## src/rtl/fifo_pack_reader_if.sv

```systemverilog
// ---------------------------------------------------------------------------
// fifo_pack_reader_if
//   Bundles the FIFO read port, the flush request and the packed output
//   stream of fifo_pack_reader.
//   master : the packing reader (drives fifo_rd_en_o and the m_* stream)
//   slave  : the environment (FIFO + downstream consumer)
//   Signals:
//     fifo_empty_i  FIFO empty flag
//     fifo_rd_en_o  FIFO read strobe
//     fifo_dout_i   FIFO read data, valid the cycle after a strobe
//     flush_i       level request to emit a partially filled word
//     m_data_o      packed word, lane k = bits [k*WIDTH +: WIDTH]
//     m_cnt_o       number of valid lanes in m_data_o
//     m_valid_o     output word valid
//     m_ready_i     downstream accept
//     busy_o        any data held or in flight
// ---------------------------------------------------------------------------
interface fifo_pack_reader_if #(
    parameter int WIDTH = 8,
    parameter int RATIO = 4
);
    localparam int CNT_W = $clog2(RATIO) + 1;

    logic                     fifo_empty_i;
    logic                     fifo_rd_en_o;
    logic [WIDTH-1:0]         fifo_dout_i;
    logic                     flush_i;
    logic [WIDTH*RATIO-1:0]   m_data_o;
    logic [CNT_W-1:0]         m_cnt_o;
    logic                     m_valid_o;
    logic                     m_ready_i;
    logic                     busy_o;

    modport master (
        input  fifo_empty_i, fifo_dout_i, flush_i, m_ready_i,
        output fifo_rd_en_o, m_data_o, m_cnt_o, m_valid_o, busy_o
    );

    modport slave (
        output fifo_empty_i, fifo_dout_i, flush_i, m_ready_i,
        input  fifo_rd_en_o, m_data_o, m_cnt_o, m_valid_o, busy_o
    );
endinterface

```

## src/rtl/fifo_pack_reader.sv

```systemverilog
// ---------------------------------------------------------------------------
// fifo_pack_reader
//   Pops narrow words from a synchronous FIFO with a registered read port
//   (data arrives the cycle after the strobe), packs RATIO of them LSB-first
//   into one wide word and offers it through a 2-entry output buffer on a
//   valid/ready stream. A flush request emits a partially filled word with
//   its lane count; unused lanes read as zero.
//   Ports:
//     clk_i      clock, rising edge
//     reset_n_i  asynchronous active-low reset
//     bus        fifo_pack_reader_if.master (FIFO port, flush, output stream)
// ---------------------------------------------------------------------------
module fifo_pack_reader #(
    parameter int WIDTH = 8,
    parameter int RATIO = 4
) (
    input  logic               clk_i,
    input  logic               reset_n_i,
    fifo_pack_reader_if.master bus
);
    localparam int OUT_W  = WIDTH * RATIO;
    localparam int CNT_W  = $clog2(RATIO) + 1;
    localparam int LANE_W = (RATIO > 1) ? $clog2(RATIO) : 1;
    localparam int OCC_W  = $clog2(3 * RATIO + 1) + 1;

    localparam logic [LANE_W-1:0] LAST_LANE = LANE_W'(RATIO - 1);
    localparam logic [CNT_W-1:0]  FULL_CNT  = CNT_W'(RATIO);
    localparam logic [OCC_W-1:0]  RATIO_OCC = OCC_W'(RATIO);

    // State
    logic                 inflight_reg;
    logic [LANE_W-1:0]    pack_cnt_reg;
    logic [OUT_W-1:0]     pack_reg;
    logic [OUT_W-1:0]     buf_data_reg [2];
    logic [CNT_W-1:0]     buf_cnt_reg  [2];
    logic [1:0]           out_count_reg;

    // Combinational helpers
    logic                 buf_pop;
    logic                 buf_push;
    logic                 full_push;
    logic                 flush_push;
    logic                 rd_en;
    logic [OCC_W-1:0]     occ;
    logic [OCC_W-1:0]     occ_limit;
    logic [OUT_W-1:0]     cap_word;
    logic [OUT_W-1:0]     push_data;
    logic [CNT_W-1:0]     push_cnt;
    logic [1:0]           count_after_pop;
    logic [1:0]           out_count_next;
    logic [OUT_W-1:0]     buf_data_next [2];
    logic [CNT_W-1:0]     buf_cnt_next  [2];

    assign buf_pop = (out_count_reg != 2'd0) && bus.m_ready_i;

    // Occupancy counts every narrow word we have committed to hold: buffered
    // entries are charged a full RATIO even when they carry a partial word,
    // which keeps the bound conservative. The pop credit lets a read issue in
    // the same cycle a word leaves, so a ready stream runs without bubbles.
    assign occ       = OCC_W'(out_count_reg) * RATIO_OCC
                     + OCC_W'(pack_cnt_reg) + OCC_W'(inflight_reg);
    assign occ_limit = (RATIO_OCC << 1) + (buf_pop ? RATIO_OCC : '0);

    // Gated by reset_n_i so the strobe is low throughout reset.
    assign rd_en = reset_n_i && !bus.fifo_empty_i && !bus.flush_i
                   && (occ < occ_limit);
    assign bus.fifo_rd_en_o = rd_en;

    // Pack register with the returning FIFO word merged into lane pack_cnt.
    generate
        for (genvar gi = 0; gi < RATIO; gi++) begin : g_lane
            assign cap_word[gi*WIDTH +: WIDTH] =
                (inflight_reg && (pack_cnt_reg == LANE_W'(gi)))
                    ? bus.fifo_dout_i
                    : pack_reg[gi*WIDTH +: WIDTH];
        end
    endgenerate

    assign full_push  = inflight_reg && (pack_cnt_reg == LAST_LANE);
    // A partial word only leaves once nothing is still on its way from the
    // FIFO, otherwise that word would land in a freshly cleared register.
    assign flush_push = bus.flush_i && !inflight_reg && (pack_cnt_reg != '0)
                        && ((out_count_reg != 2'd2) || buf_pop);
    assign buf_push   = full_push || flush_push;
    assign push_data  = full_push ? cap_word : pack_reg;
    assign push_cnt   = full_push ? FULL_CNT : CNT_W'(pack_cnt_reg);

    // Output buffer kept head-at-index-0: a pop shifts entry 1 down, and a
    // push lands just behind whatever remains after the pop.
    always_comb begin
        buf_data_next   = buf_data_reg;
        buf_cnt_next    = buf_cnt_reg;
        count_after_pop = out_count_reg - {1'b0, buf_pop};
        if (buf_pop) begin
            buf_data_next[0] = buf_data_reg[1];
            buf_cnt_next[0]  = buf_cnt_reg[1];
        end
        if (buf_push) begin
            buf_data_next[count_after_pop[0]] = push_data;
            buf_cnt_next[count_after_pop[0]]  = push_cnt;
        end
        out_count_next = count_after_pop + {1'b0, buf_push};
    end

    always_ff @(posedge clk_i or negedge reset_n_i) begin
        if (!reset_n_i) begin
            inflight_reg    <= 1'b0;
            pack_cnt_reg    <= '0;
            pack_reg        <= '0;
            buf_data_reg[0] <= '0;
            buf_data_reg[1] <= '0;
            buf_cnt_reg[0]  <= '0;
            buf_cnt_reg[1]  <= '0;
            out_count_reg   <= 2'd0;
        end else begin
            inflight_reg <= rd_en;
            if (full_push || flush_push) begin
                pack_reg     <= '0;
                pack_cnt_reg <= '0;
            end else if (inflight_reg) begin
                pack_reg     <= cap_word;
                pack_cnt_reg <= pack_cnt_reg + LANE_W'(1);
            end
            buf_data_reg  <= buf_data_next;
            buf_cnt_reg   <= buf_cnt_next;
            out_count_reg <= out_count_next;
        end
    end

    assign bus.m_data_o  = buf_data_reg[0];
    assign bus.m_cnt_o   = buf_cnt_reg[0];
    assign bus.m_valid_o = (out_count_reg != 2'd0);
    assign bus.busy_o    = inflight_reg || (pack_cnt_reg != '0)
                           || (out_count_reg != 2'd0);
endmodule

```

## src/flat_wrapper.sv

```systemverilog
// flat-port wrapper written by rule: the top's interface ports become plain ports
module fifo_pack_reader_flat 
#(
    parameter int WIDTH = 8,
    parameter int RATIO = 4
)
  (clk_i, reset_n_i, bus_fifo_empty_i, bus_fifo_dout_i, bus_flush_i, bus_m_ready_i, bus_fifo_rd_en_o, bus_m_data_o, bus_m_cnt_o, bus_m_valid_o, bus_busy_o);
  fifo_pack_reader_if #(.WIDTH(WIDTH), .RATIO(RATIO)) bus_i ();
  input  logic clk_i;
  input  logic reset_n_i;
  input wire logic [$bits(bus_i.fifo_empty_i)-1:0] bus_fifo_empty_i;
  input wire logic [$bits(bus_i.fifo_dout_i)-1:0] bus_fifo_dout_i;
  input wire logic [$bits(bus_i.flush_i)-1:0] bus_flush_i;
  input wire logic [$bits(bus_i.m_ready_i)-1:0] bus_m_ready_i;
  output wire logic [$bits(bus_i.fifo_rd_en_o)-1:0] bus_fifo_rd_en_o;
  output wire logic [$bits(bus_i.m_data_o)-1:0] bus_m_data_o;
  output wire logic [$bits(bus_i.m_cnt_o)-1:0] bus_m_cnt_o;
  output wire logic [$bits(bus_i.m_valid_o)-1:0] bus_m_valid_o;
  output wire logic [$bits(bus_i.busy_o)-1:0] bus_busy_o;
  assign bus_i.fifo_empty_i = bus_fifo_empty_i;
  assign bus_i.fifo_dout_i = bus_fifo_dout_i;
  assign bus_i.flush_i = bus_flush_i;
  assign bus_i.m_ready_i = bus_m_ready_i;
  assign bus_fifo_rd_en_o = bus_i.fifo_rd_en_o;
  assign bus_m_data_o = bus_i.m_data_o;
  assign bus_m_cnt_o = bus_i.m_cnt_o;
  assign bus_m_valid_o = bus_i.m_valid_o;
  assign bus_busy_o = bus_i.busy_o;
  fifo_pack_reader #(.WIDTH(WIDTH), .RATIO(RATIO)) u_core (.clk_i(clk_i), .reset_n_i(reset_n_i), .bus(bus_i));
endmodule
```

## config.mk

```make
export PLATFORM = ihp-sg13g2
export DESIGN_NAME = fifo_pack_reader_flat
export DESIGN_NICKNAME = d
export VERILOG_FILES = /design/src/rtl/fifo_pack_reader_if.sv /design/src/rtl/fifo_pack_reader.sv /design/src/flat_wrapper.sv
export SDC_FILE = /design/constraint.sdc
export NUM_CORES = 1
export LEC_CHECK = 0
export CAP_MARGIN = 20
export CELL_PAD_IN_SITES_DETAIL_PLACEMENT = 1
export CELL_PAD_IN_SITES_GLOBAL_PLACEMENT = 1
export CORE_MARGIN = 25
export CORE_UTILIZATION = 52
export DETAILED_ROUTE_END_ITERATION = 8
export DONT_BUFFER_PORTS = 1
export GPL_ROUTABILITY_DRIVEN = 0
export PLACE_DENSITY = 0.79
export SLEW_MARGIN = 40
export SYNTH_ARGS = -nofsm -noshare
export SYNTH_HDL_FRONTEND = slang
export SYNTH_SLANG_ARGS = --single-unit
```

## constraint.sdc

```tcl
create_clock -name clk_i -period 3.4 [get_ports clk_i]
set_clock_uncertainty 0.15 [all_clocks]
set_input_delay 0.51 -clock clk_i [delete_from_list [all_inputs] [get_ports clk_i]]
set_output_delay 0.51 -clock clk_i [all_outputs]
set_load 0.005 [all_outputs]
```

==> flow_summary.yaml <==
routing:
  detail-route-antenna-nets: 0
  top_signal_layer_used: "Metal4"
  vias: 2832
  avgRoutedWirePerCell_um: 34.7
  drt-initial-drc-count: 152
  wl_um: 14200
  wl_metal3_um: 6210
  first_pass_iters: 4
  detail_route.wirelength.metal2_um: 7660
  drc: 0
  metal4_wirelength_um: 335
  viasPerCell: 6.91
die:
  dieHeight_um: 183
  initial_standard_cell_utilization_of_the_core_pct: 54.1
  die_w_um: 183
  dieArea_um2: 33500
  core_area_um2: 17000
  core.rowCount: 34
  io-pin-count: 51
  tapcell.inserted: 0
worst_setup_path:
  rr_startpoint: "u_core.pack_cnt_reg[1]"
  timing.critical_path.slowest_stage_cell: "sg13g2_a221oi_1"
  ff2ff_setup_slack_ps: 1450
  worstSetupPathType: "register to register"
  critPathRequiredTime_ps: 3460
  crit_top_cell: "sg13g2_buf_1"
  crit_path_start_kind: "register"
  end_of_the_worst_register_to_register_path: "u_core.buf_data_reg[28]"
  worstPathCellList: "buf_1, inv_1, a221oi_1, o21ai_1, buf_1, buf_1, mux2_1"
  cp.arrival_ps: 2020
  critical-path-max-stage-delay_ps: 330
  critPathCaptureType: "register"
  path_depth_of_the_worst_reg2reg_path: 7
  critPathMaxFanout: 8
synthesis:
  yosys_warnings: 1
  syn_area_um2: 9210
  synthDominantCellAreaShare_pct: 56.9
  synthesized_instance_count: 422
  synthesis.nets: 435
  dominant_cells_by_area_after_synthesis: "sg13g2_dfrbpq_1, sg13g2_mux2_1, sg13g2_nand2_1"
  synth_seq_area_share_pct: 56.9
  synth_area_leader_cell: "sg13g2_dfrbpq_1"
  syn_area_per_cell_um2: 21.8
  yosys.cell_types.count: 29
  synth.ff_latch_count: 107
sta:
  fmax_mhz: 512
  drv_fanout: 1
  finalMaxSlewViolations: 0
  hold_viol_final: 0
  fin_crit_sh_pct: 57.5
  fin_crit_ps: 1950
  rsz0062_at_grt: "false"
  worst_slew_pin_tran_ps: 576
  max-slew-margin-rel_pct: 77.0
  fin_setup_tns_ps: 0
  setup_viol_count_final: 0
clocking:
  htree_levels: 4
  clk-insertion-delay-late_ps: 330
  numCtsBuffers: 17
  cts_tree: "done"
  cts_hold_buffers: 0
  clock_tree.buffer_depth: 2
  clkSlewWorstSetupHoldPaths_ps: 40
  cts_resized: 0
  total_number_of_clock_tree_sinks: 107
  postCtsSetupBuffers: 0
  clock_tree.root_cell: "sg13g2_buf_4"
finish:
  final_layout_size_suffix_gt1_share_pct: 5.61
  final_util_pct: 53.3
  finish.instance_area_um2: 9080
  antennaDiodeCount: 0
  count_of_nets_after_finishing: 420
  syn_to_final_growth_pct: -1.36
  layout.cells.most_common_list: "sg13g2_mux2_1, sg13g2_dfrbpq_1, sg13g2_nand2_1, sg13g2_buf_1, sg13g2_inv_1"
  number_of_fill_cells: 998
placed_design:
  postPlaceCellArea_um2: 8660
  buffer_ports.inserted: 0
  dp.final_hpwl_um: 10400
power_and_ir_drop:
  power_density_nw_per_um2: 399
  leakagePower_uw: 0.516
  max-vdd-ir-drop_uv: 3520
grt:
  vias_in_the_first_global_route: 3159
  globalRouteTotalUtil_pct: 5.97
  overflow: 0
  antenna_found_initial: 0
  grt_max_degree: 109
  grt_first_pass_wirelength_um: 22900
hold_path:
  whs_endpoint: "u_core.inflight_reg"
  hold-path-cell-count: 1
  worst_hold_startpoint: "bus_fifo_empty_i"
  timing.hold.worst.class: "input pin to register"
status:
  failed_checks: "fanout limit"
  status: "finished with violations"
job:
  cap_viol_max_count: 0
==> synth_stat cells <==
library cell	number
sg13g2_dfrbpq_1	107
sg13g2_mux2_1	107
sg13g2_nand2_1	46
sg13g2_buf_1	42
sg13g2_a21oi_1	18
sg13g2_o21ai_1	15
sg13g2_inv_1	14
sg13g2_nor2b_1	10
sg13g2_buf_2	9
sg13g2_a21o_1	8
sg13g2_nor3_1	7
sg13g2_and3_1	6
sg13g2_buf_16	6
sg13g2_nor2_1	4
sg13g2_buf_8	3
sg13g2_a221oi_1	2
sg13g2_and2_1	2
sg13g2_inv_2	2
sg13g2_nand3_1	2
sg13g2_or2_1	2
sg13g2_xnor2_1	2
sg13g2_a21oi_2	1
sg13g2_a22oi_1	1
sg13g2_buf_4	1
sg13g2_nand2b_1	1
sg13g2_nand4_1	1
sg13g2_nor2b_2	1
sg13g2_nor4_1	1
sg13g2_or3_1	1
==> per-layer routing <==
metal | vias to the layer above | GRT usage (%)
Metal1 | 1466 | -
Metal2 | 1333 | 15.3
Metal3 | 33 | 9.22
Metal4 | 0 | 0
Metal5 | - | 0
==> where the power goes <==
part,internal [µW],switching [µW],total [µW]
sequential,2220,164,2380
clock,359,296,656
combinational,358,229,588
==> kinds of logic (layout without fill, tap and decap cells) <==
kind of cell	Yosys count	after routing	share of synthesized area (%)
muxes	107	107	21.1
DFF	107	107	56.9
and+or+nand+nor	84	84	7.65
buffers and inverters	77	65	9.07
AOI/OAI and AO/OA	45	45	4.95
xor gates and xnor gates	2	2	0.315
==> stage by stage <==
| stage | worst slack (ps) | power [µW] | std cells | hold slack [ps] |
|---|---|---|---|---|
| floorplan | 1880 | 2980 | 422 | 103 |
| global placement | 1370 | 2980 | 388 | 117 |
| detailed placement | 1320 | 3010 | 388 | 115 |
| CTS | 1410 | 3670 | 410 | 94.4 |
| global route | 1270 | 3800 | 410 | 85.4 |
| finish | 1450 | 3620 | 410 | 109 |
==> worst max path at each step <==
stage	slack, ps	from	to	depth (start not counted)
after floorplan	1880	u_core.inflight_reg	bus_fifo_rd_en_o	7
after global placement	1370	bus_m_ready_i	u_core.buf_data_reg[19]	6
after detailed placement	1320	bus_m_ready_i	u_core.buf_data_reg[18]	6
after CTS	1410	u_core.out_count_reg[1]	u_core.bus.m_data_o[6]	5
after global routing	1270	u_core.pack_cnt_reg[1]	u_core.buf_data_reg[28]	7
final	1450	u_core.pack_cnt_reg[1]	u_core.buf_data_reg[28]	7
==> cell type report <==
type                    instances  area, µm²  share of cell area [%]
inverters                      16       90.7                   0.999
clock buffers                  17        392                    4.32
flip-flops and latches        107       5240                    57.7
multi-input cells             238       3130                    34.5
repair buffers                 27        200                    2.20
clock inverters                 5       27.2                   0.300
==> worst max-delay path, delay by kind of cell (launching register included) <==
family	cells	cell delay, ps
DFF	1	200
AOI/OAI and AO/OA	2	650
buffers and inverters	4	660
muxes	1	180
Note: power is estimated with default switching activity, not from simulation.
